## src/rtl/fifo_pkg.sv

```systemverilog
// Shared helpers for the parametrised FIFO family.
//   clog2  : ceiling log2, usable in constant expressions
//   addr_w : address width needed to index a FIFO of the given depth
package fifo_pkg;

    function automatic int unsigned clog2(input int unsigned value);
        int unsigned result;
        result = 0;
        for (int i = 0; i < 32; i++) begin
            if ((32'd1 << i) < value) begin
                result = i + 1;
            end
        end
        return result;
    endfunction

    function automatic int unsigned addr_w(input int unsigned depth);
        return clog2(depth);
    endfunction

endpackage

```

## src/rtl/sync_fifo_ram.sv

```systemverilog
// Storage array for sync_fifo_param: one synchronous write port, one
// asynchronous read port. Contents are not reset.
//   clk    in   write clock, rising edge
//   we     in   write enable
//   waddr  in   write address
//   wdata  in   write data
//   raddr  in   read address
//   rdata  out  read data (combinational from raddr)
module sync_fifo_ram #(
    parameter int unsigned WIDTH  = 8,
    parameter int unsigned DEPTH  = 16,
    parameter int unsigned ADDR_W = 4
) (
    input  logic              clk,
    input  logic              we,
    input  logic [ADDR_W-1:0] waddr,
    input  logic [WIDTH-1:0]  wdata,
    input  logic [ADDR_W-1:0] raddr,
    output logic [WIDTH-1:0]  rdata
);

    logic [WIDTH-1:0] mem [DEPTH];

    always_ff @(posedge clk) begin
        if (we) begin
            mem[waddr] <= wdata;
        end
    end

    assign rdata = mem[raddr];

endmodule

```

## src/rtl/sync_fifo_param.sv

```systemverilog
// Parametrised single-clock FIFO with programmable almost-full/almost-empty
// thresholds, occupancy count, optional first-word-fall-through, synchronous
// flush and sticky overflow/underflow flags.
//   clk, rst                  clock (rising) / async active-high reset
//   wr, datain                write request and data
//   rd, dataout               read request and data
//   full, empty               count == DEPTH / count == 0
//   almost_full, almost_empty count >= AF_THRESH / count <= AE_THRESH
//   count                     occupancy 0..DEPTH
//   flush                     synchronous clear of contents
//   clr_err                   synchronous clear of overflow/underflow
//   overflow, underflow       sticky error flags
module sync_fifo_param
    import fifo_pkg::*;
#(
    parameter int unsigned WIDTH     = 8,
    parameter int unsigned DEPTH     = 16,
    parameter int unsigned AF_THRESH = 12,
    parameter int unsigned AE_THRESH = 2,
    parameter int unsigned FWFT      = 0,
    localparam int unsigned ADDR_W   = addr_w(DEPTH)
) (
    input  logic              clk,
    input  logic              rst,
    input  logic              wr,
    input  logic [WIDTH-1:0]  datain,
    input  logic              rd,
    output logic [WIDTH-1:0]  dataout,
    output logic              full,
    output logic              empty,
    output logic              almost_full,
    output logic              almost_empty,
    output logic [ADDR_W:0]   count,
    input  logic              flush,
    input  logic              clr_err,
    output logic              overflow,
    output logic              underflow
);

    typedef logic [ADDR_W:0] ptr_t;

    localparam ptr_t PTR_ONE = ptr_t'(1);
    localparam ptr_t DEPTH_C = ptr_t'(DEPTH);
    localparam ptr_t AF_C    = ptr_t'(AF_THRESH);
    localparam ptr_t AE_C    = ptr_t'(AE_THRESH);

    ptr_t wr_ptr_q, wr_ptr_d;
    ptr_t rd_ptr_q, rd_ptr_d;
    ptr_t cnt_q, cnt_d;
    logic full_q, full_d;
    logic empty_q, empty_d;
    logic af_q, af_d;
    logic ae_q, ae_d;
    logic ovf_q, ovf_d;
    logic udf_q, udf_d;
    logic wr_ok, rd_ok;
    logic [WIDTH-1:0] rdata;

    // Acceptance uses the registered flags, i.e. the pre-edge state.
    assign wr_ok = wr & ~full_q & ~flush;
    assign rd_ok = rd & ~empty_q & ~flush;

    always_comb begin
        wr_ptr_d = wr_ptr_q;
        rd_ptr_d = rd_ptr_q;
        if (flush) begin
            wr_ptr_d = '0;
            rd_ptr_d = '0;
        end else begin
            if (wr_ok) wr_ptr_d = wr_ptr_q + PTR_ONE;
            if (rd_ok) rd_ptr_d = rd_ptr_q + PTR_ONE;
        end

        // Flags are decoded from the next pointer pair and registered, so no
        // wr/rd-to-flag combinational path exists at the outputs.
        cnt_d   = wr_ptr_d - rd_ptr_d;
        full_d  = (cnt_d == DEPTH_C);
        empty_d = (cnt_d == '0);
        af_d    = (cnt_d >= AF_C);
        ae_d    = (cnt_d <= AE_C);

        // A new error outranks clr_err; flush masks errors for that cycle.
        ovf_d = ovf_q;
        udf_d = udf_q;
        if (clr_err) begin
            ovf_d = 1'b0;
            udf_d = 1'b0;
        end
        if (wr && full_q && !flush)  ovf_d = 1'b1;
        if (rd && empty_q && !flush) udf_d = 1'b1;
    end

    always_ff @(posedge clk or posedge rst) begin
        if (rst) begin
            wr_ptr_q <= '0;
            rd_ptr_q <= '0;
            cnt_q    <= '0;
            full_q   <= 1'b0;
            empty_q  <= 1'b1;
            af_q     <= 1'b0;
            ae_q     <= 1'b1;
            ovf_q    <= 1'b0;
            udf_q    <= 1'b0;
        end else begin
            wr_ptr_q <= wr_ptr_d;
            rd_ptr_q <= rd_ptr_d;
            cnt_q    <= cnt_d;
            full_q   <= full_d;
            empty_q  <= empty_d;
            af_q     <= af_d;
            ae_q     <= ae_d;
            ovf_q    <= ovf_d;
            udf_q    <= udf_d;
        end
    end

    sync_fifo_ram #(
        .WIDTH  (WIDTH),
        .DEPTH  (DEPTH),
        .ADDR_W (ADDR_W)
    ) u_ram (
        .clk   (clk),
        .we    (wr_ok),
        .waddr (wr_ptr_q[ADDR_W-1:0]),
        .wdata (datain),
        .raddr (rd_ptr_q[ADDR_W-1:0]),
        .rdata (rdata)
    );

    if (FWFT != 0) begin : g_fwft
        // Head word is always presented; a read simply advances past it.
        assign dataout = rdata;
    end else begin : g_std
        logic [WIDTH-1:0] dout_q;
        always_ff @(posedge clk or posedge rst) begin
            if (rst) begin
                dout_q <= '0;
            end else if (rd_ok) begin
                dout_q <= rdata;
            end
        end
        assign dataout = dout_q;
    end

    assign full         = full_q;
    assign empty        = empty_q;
    assign almost_full  = af_q;
    assign almost_empty = ae_q;
    assign count        = cnt_q;
    assign overflow     = ovf_q;
    assign underflow    = udf_q;

endmodule
```

## config.mk

```make
export PLATFORM = ihp-sg13g2
export DESIGN_NAME = sync_fifo_param
export DESIGN_NICKNAME = d
export VERILOG_FILES = /design/src/rtl/fifo_pkg.sv /design/src/rtl/sync_fifo_ram.sv /design/src/rtl/sync_fifo_param.sv
export SDC_FILE = /design/constraint.sdc
export NUM_CORES = 1
export LEC_CHECK = 0
export ABC_CLOCK_PERIOD_IN_PS = 2390
export BUFFER_PORTS_ARGS = -buffer_cell sg13g2_buf_2
export CAP_MARGIN = 30
export CORE_ASPECT_RATIO = 2
export CORE_MARGIN = 35
export CORE_UTILIZATION = 40
export DETAILED_ROUTE_END_ITERATION = 6
export GPL_TIMING_DRIVEN = 0
export HOLD_SLACK_MARGIN = 0.06
export PLACE_DENSITY = 0.55
export SETUP_SLACK_MARGIN = 0.15
export SYNTH_ARGS = -nofsm -noshare
export SYNTH_HDL_FRONTEND = slang
export SYNTH_SLANG_ARGS = --single-unit
export TNS_END_PERCENT = 50
```

## constraint.sdc

```tcl
create_clock -name clk -period 2.39 [get_ports clk]
set_input_delay 0.3585 -clock clk [delete_from_list [all_inputs] [get_ports clk]]
set_output_delay 0.3585 -clock clk [all_outputs]
set_load 0.02 [all_outputs]
```

==> results of run 1 <==
-- final cells by class --
class	instances	area, um2
buffer	53	533
clock buffer	49	1500
clock inverter	3	16.3
fill	1773	16400
inverter	10	59.9
multi-input combinational	290	5140
sequential	157	7690
tie	128	929
timing repair buffer	49	397
-- metal layers --
| metal | share of wire, % | track usage (%) |
|---|---|---|
| Metal2 | 58 | 15.8 |
| Metal3 | 39 | 7.73 |
| Metal5 | 0.052 | 0 |
| Metal4 | 3.5 | 0 |
-- cell families (layout without fill, tap and decap cells) --
logic type	count (synthesis)	count (layout)	synth area share, %
other cells	1	128	0.0540
simple gates	83	83	5.58
mux	181	181	30.4
xor+xnor	9	9	0.973
compound gates	17	17	1.32
flops	157	157	57.3
buf+inv	63	164	4.42
-- state kept, by name (all words and copies together) (netlist names) --
name          cells
u_ram.mem       128
almost_full       1
dataout           8
overflow          1
underflow         1
rd_ptr_q          5
empty             1
count             5
almost_empty      1
full              1
wr_ptr_q          5
-- path summary, 6_finish.rpt --
kind / end / slack (ns) / depth (start not counted)
min: underflow / 0.19 / 3
max: empty / 0.47 / 10
max reg2reg: empty / 0.47 / 10
min in group asynchronous: wr_ptr_q[4] / 0.38 / 3
min reg2reg: underflow / 0.29 / 2
max in group asynchronous: dataout[4] / 1.42 / 5
-- worst max-delay path, stage by stage (launching register included) --
cell and delay [ns]:
dfrbpq_1 0.21, buf_16 0.09, buf_1 0.22, and4_1 0.22
buf_2 0.11, mux2_1 0.19, a21oi_2 0.11, or3_2 0.15
nand4_1 0.17, and2_1 0.13, or4_1 0.20
-- Yosys cell counts, drive strengths merged --
cell	n
nor2b	10
buf	53
or4	1
nand3	8
nand3b	1
o21ai	9
and4	1
nor2	16
a21o	3
and2	3
or2	4
tiehi	1
xnor2	5
nand2	19
xor2	4
a21oi	4
nor4	4
nand4	1
mux4	40
mux2	141
and3	2
or3	2
nand2b	7
inv	10
a22oi	1
nor3	4
dfrbpq	157
-- power by group --
group	total [mW]	internal, mW	switching, mW
clock network	2.89	1.99	0.898
registers	4.06	3.96	0.0980
logic	0.857	0.472	0.385
-- per-stage QoR --
| step | area (um2) | power (mW) |
|---|---|---|
| detailed placement | 14800 | 4.96 |
| finish | 16300 | 7.80 |
| global placement | 14600 | 4.93 |
| CTS | 16300 | 7.85 |
| floorplan | 14400 | 4.68 |
| global route | 16300 | 8.04 |
-- cells in the final DEF, fill, tap and decap left out --
cell type and instances:
and4_1 1, mux2_1 141, buf_4 3, nor2b_1 9, or2_1 4, nand3_1 8, or4_1 1, nand3b_1 1
o21ai_1 9, nor3_1 4, buf_16 17, inv_4 1, or3_1 1, or3_2 1, mux4_1 40, nor2_1 16
inv_1 12, tiehi 128, nor4_1 3, dfrbpq_1 157, nor2b_2 1, nand2b_1 6, buf_8 38, and2_1 3
xnor2_1 5, nor4_2 1, buf_2 27, a21oi_2 2, and3_1 2, buf_1 66, nand2_1 19, nand4_1 1
a21oi_1 2, a22oi_1 1, xor2_1 4, nand2b_2 1, a21o_1 3
==> qor.yml, run 1 <==
status: "finished with violations"
violations: "fanout limit"
synth_warnings: 1
hold_start: "clr_err"
root_buffer: "buf_8"
synth_area_um2: 13400
synth.top_cells.by_area: "dfrbpq_1, mux2_1, mux4_1"
ant_nets: 0
fin_hold_ws_ns: 0.185
grt_antenna_before_repair: 0
viasPerCell: 6.19
ys_seq_area_share_pct: 57.3
first_iter_violations: 158
p_per_area_nw_per_um2: 479
clkLatencyLatePin_ns: 0.37
synth_top_area_share_pct: 57.3
syn2layout_area_growth_pct: 21.1
max-cap-violations: 0
grt_pass1_vias: 4787
layout-drive-gt1-share_pct: 12.4
wl_um: 27100
drt-metal2-wl_um: 15700
syn_inst: 511
final_cells: 739
design.core.area_um2: 32700
p_leak_nw: 1130
clock_skew_ns: 0.00436
diodes: 0
worstPathArrival_ns: 2.17
taps: 0
period_share_pct: 80.5
peakVddDrop_mv: 3.72
path_class: "reg -> reg"
fin_util_pct: 49.8
pin_count: 33
vias: 4574
cts.hold.buffers_added: 0
crit_start: "rd_ptr_q[0]"
clockBufferDepth: 3
die_h_um: 329
cts_setup_buffers: 0
avgSynthCellArea_um2: 26.3
place_inst: 687
wl_metal4_um: 949
wl_per_cell_um: 36.7
min_period_ns: 1.92
cts_buffers: 49
finalMaxSlewViolations: 0
hpwl_um: 19600
grt_usage_pct: 5.66
clk_pin_slew_ns: 0.03
placement.io_buffers: 23
layout_setup_ws_ns: 0.465
timing.rr.start: "rd_ptr_q[0]"
first_pass_iters: 4
crit_fanout: 8
grt_first_pass_wirelength_um: 39400
rows: 67
required_ns: 2.63
start_util_pct: 41.1
gr-total-overflow: 0
dieArea_um2: 65700
hp-class: "in -> reg"
metal3_length_um: 10500
worst_pin_slew_ns: 0.531
drc: 0
fin_tns_setup_ns: 0
fmax_mhz: 520
cts-resized-gates: 0
rsz0062_at_grt: "false"
fanout_violations: 1
grt_max_degree: 17
htree_levels: 5
worstSetupStartpointType: "flop"
finalHoldViolCount: 0
slew_headroom_pct: 78.8
place.gp.congestion: 0.490
yosys.area.top_type: "dfrbpq_1"
setup_viol_count_final: 0
ys_ff_latch: 157
cts_tree: "done"
yosysUniqueCellTypes: 37
finalNetCount: 752
cp-end-kind: "flop"
pre_cts_slack_ns: 0.389
dieWidth_um: 200
clock_sinks: 157
Power figures use the tool's default switching activity.
==> run 2: changes to the inputs <==
- ABC_CLOCK_PERIOD_IN_PS: 2390 -> 1900
- clock period: 2.39 -> 1.9 ns (I/O delays scaled with it)
==> qor.yml, run 2 (synthesized netlist as in run 1, its figures left out) <==
min_period_ns: 1.66
gr-total-overflow: 0
layout_common_cells: "dfrbpq_1, mux2_1, tiehi, buf_1"
fillers: 1773
place.gp.congestion: 0.490
p_leak_nw: 1130
fanout_violations: 1
viasPerCell: 6.13
design.core.area_um2: 32700
max_stage_delay_ns: 0.20
r2r_cells: 9
worstPathArrival_ns: 1.90
hp-class: "in -> reg"
taps: 0
wl_um: 27100
syn2layout_area_growth_pct: 21.7
layout-drive-gt1-share_pct: 13.6
fmax_mhz: 603
die_h_um: 329
final_common_cell: "dfrbpq_1"
start_util_pct: 41.1
grt_antenna_before_repair: 0
grt_usage_pct: 5.66
cp_top_family: "simple AND/OR/NAND/NOR gates"
cp-end-kind: "flop"
largest_reg_flops: 128
r2r_slack_ns: 0.24
dieArea_um2: 65700
hold_start: "clr_err"
slew_headroom_pct: 80.3
status: "finished with violations"
largest_register: "u_ram.mem"
drt-metal2-wl_um: 16100
worstReg2RegEnd: "empty"
required_ns: 2.15
cp_num_buf_inv: 2
cts_buffers: 49
root_buffer: "buf_8"
slowest_stage: "or4_1"
grt_max_degree: 17
timing.rr.start: "rd_ptr_q[1]"
drc: 0
finalNetCount: 753
maxUsedRoutingLayer: "Metal4"
crit_chain: "buf_4, buf_2, nor2_1, mux2_1, a22oi_1, or3_2, nand4_1, and2_1, or4_1"
grt_first_pass_wirelength_um: 39400
crit_fanout: 8
htree_levels: 5
fin_hold_ws_ns: 0.110
vias: 4539
p_per_area_nw_per_um2: 601
period_share_pct: 87.3
fin_tns_setup_ns: 0
clockBufferDepth: 3
rsz0062_at_grt: "false"
rows: 67
worst_pin_slew_ns: 0.494
violations: "fanout limit"
hold_end: "underflow"
pin_count: 33
regArea_um2: 7690
diodes: 0
wl_per_cell_um: 36.7
finalMaxSlewViolations: 0
hpwl_um: 19600
max-cap-violations: 0
worstSetupStartpointType: "flop"
final_cells: 740
place_inst: 687
clock_sinks: 157
metal3_length_um: 10300
cts_tree: "done"
first_pass_iters: 4
wl_metal4_um: 675
setup_viol_count_final: 0
placement.io_buffers: 23
finalHoldViolCount: 0
clock_skew_ns: 0.00326
ant_nets: 0
dieWidth_um: 200
peakVddDrop_mv: 4.68
multiInputGateArea_um2: 5140
first_iter_violations: 178
hold_depth: 3
clk_pin_slew_ns: 0.03
clkLatencyLatePin_ns: 0.37
grt_pass1_vias: 4787
path_class: "reg -> reg"
-- run 2: changes by cell type in the layout (fill, tap and decap cells not counted) --
cell / change
buf_1: -7
buf_2: +3
buf_4: +3
buf_8: +2
dfrbpq_1: -1
dfrbpq_2: +1
-- run 2: what timing repair did --
| item | CTS | global route |
|---|---|---|
| hold buffers | 0 | 0 |
| cloned | 0 | 0 |
| hold endpoints to repair | 0 | 0 |
| pin swaps | 0 | 3 |
| setup buffers | 0 | 1 |
| setup endpoints to repair | 12 | 12 |
| resized for setup | 5 | 10 |
-- run 2: area by class of cell --
class	count	share of cell area (%)
inverters	10	0.366
clock buffers	49	9.20
multi-input cells	290	31.5
repair buffers	50	2.74
plain buffers	53	3.36
tie cells	128	5.69
clock inverters	3	0.0999
flip-flops and latches	157	47.1
-- run 2: layer usage --
| metal | vias up | track usage (%) |
|---|---|---|
| Metal5 | - | 0 |
| Metal4 | 0 | 0 |
| Metal3 | 77 | 7.73 |
| Metal2 | 2120 | 15.8 |
| Metal1 | 2342 | - |
-- run 2: worst max-delay path by stage --
stage / startpoint / end / depth (start not counted)
after global placement: rd / empty / 9
after detailed placement: rd_ptr_q[0] / dataout[5] / 7
after floorplan: flush / almost_empty / 10
after global routing: rd_ptr_q[1] / empty / 9
final: rd_ptr_q[1] / empty / 9
after CTS: rd_ptr_q[0] / empty / 10
-- run 2: worst min-delay path, delay by kind of cell --
kind / cells / cell delay (ns)
and+or+nand+nor: 1 / 0.07
buffers and inverters: 1 / 0.05
AOI/OAI and AO/OA: 1 / 0.04
-- run 2: stage by stage --
stage	power (mW)	worst slack, ns	area [um2]	utilization (%)
2_1_floorplan	5.88	0.462	14400	-
5_1_grt	10.1	0.153	16300	50.0
3_3_place_gp	6.21	0.226	14600	44.5
3_5_place_dp	6.25	-0.0694	14800	45.1
4_1_cts	9.88	0.0899	16300	49.8
6_report	9.82	0.242	16300	50.0
-- run 2: power breakdown --
group | switching [mW] | total [mW] | internal (mW)
sequential | 0.124 | 5.10 | 4.98
clock | 1.13 | 3.63 | 2.50
combinational | 0.491 | 1.09 | 0.602
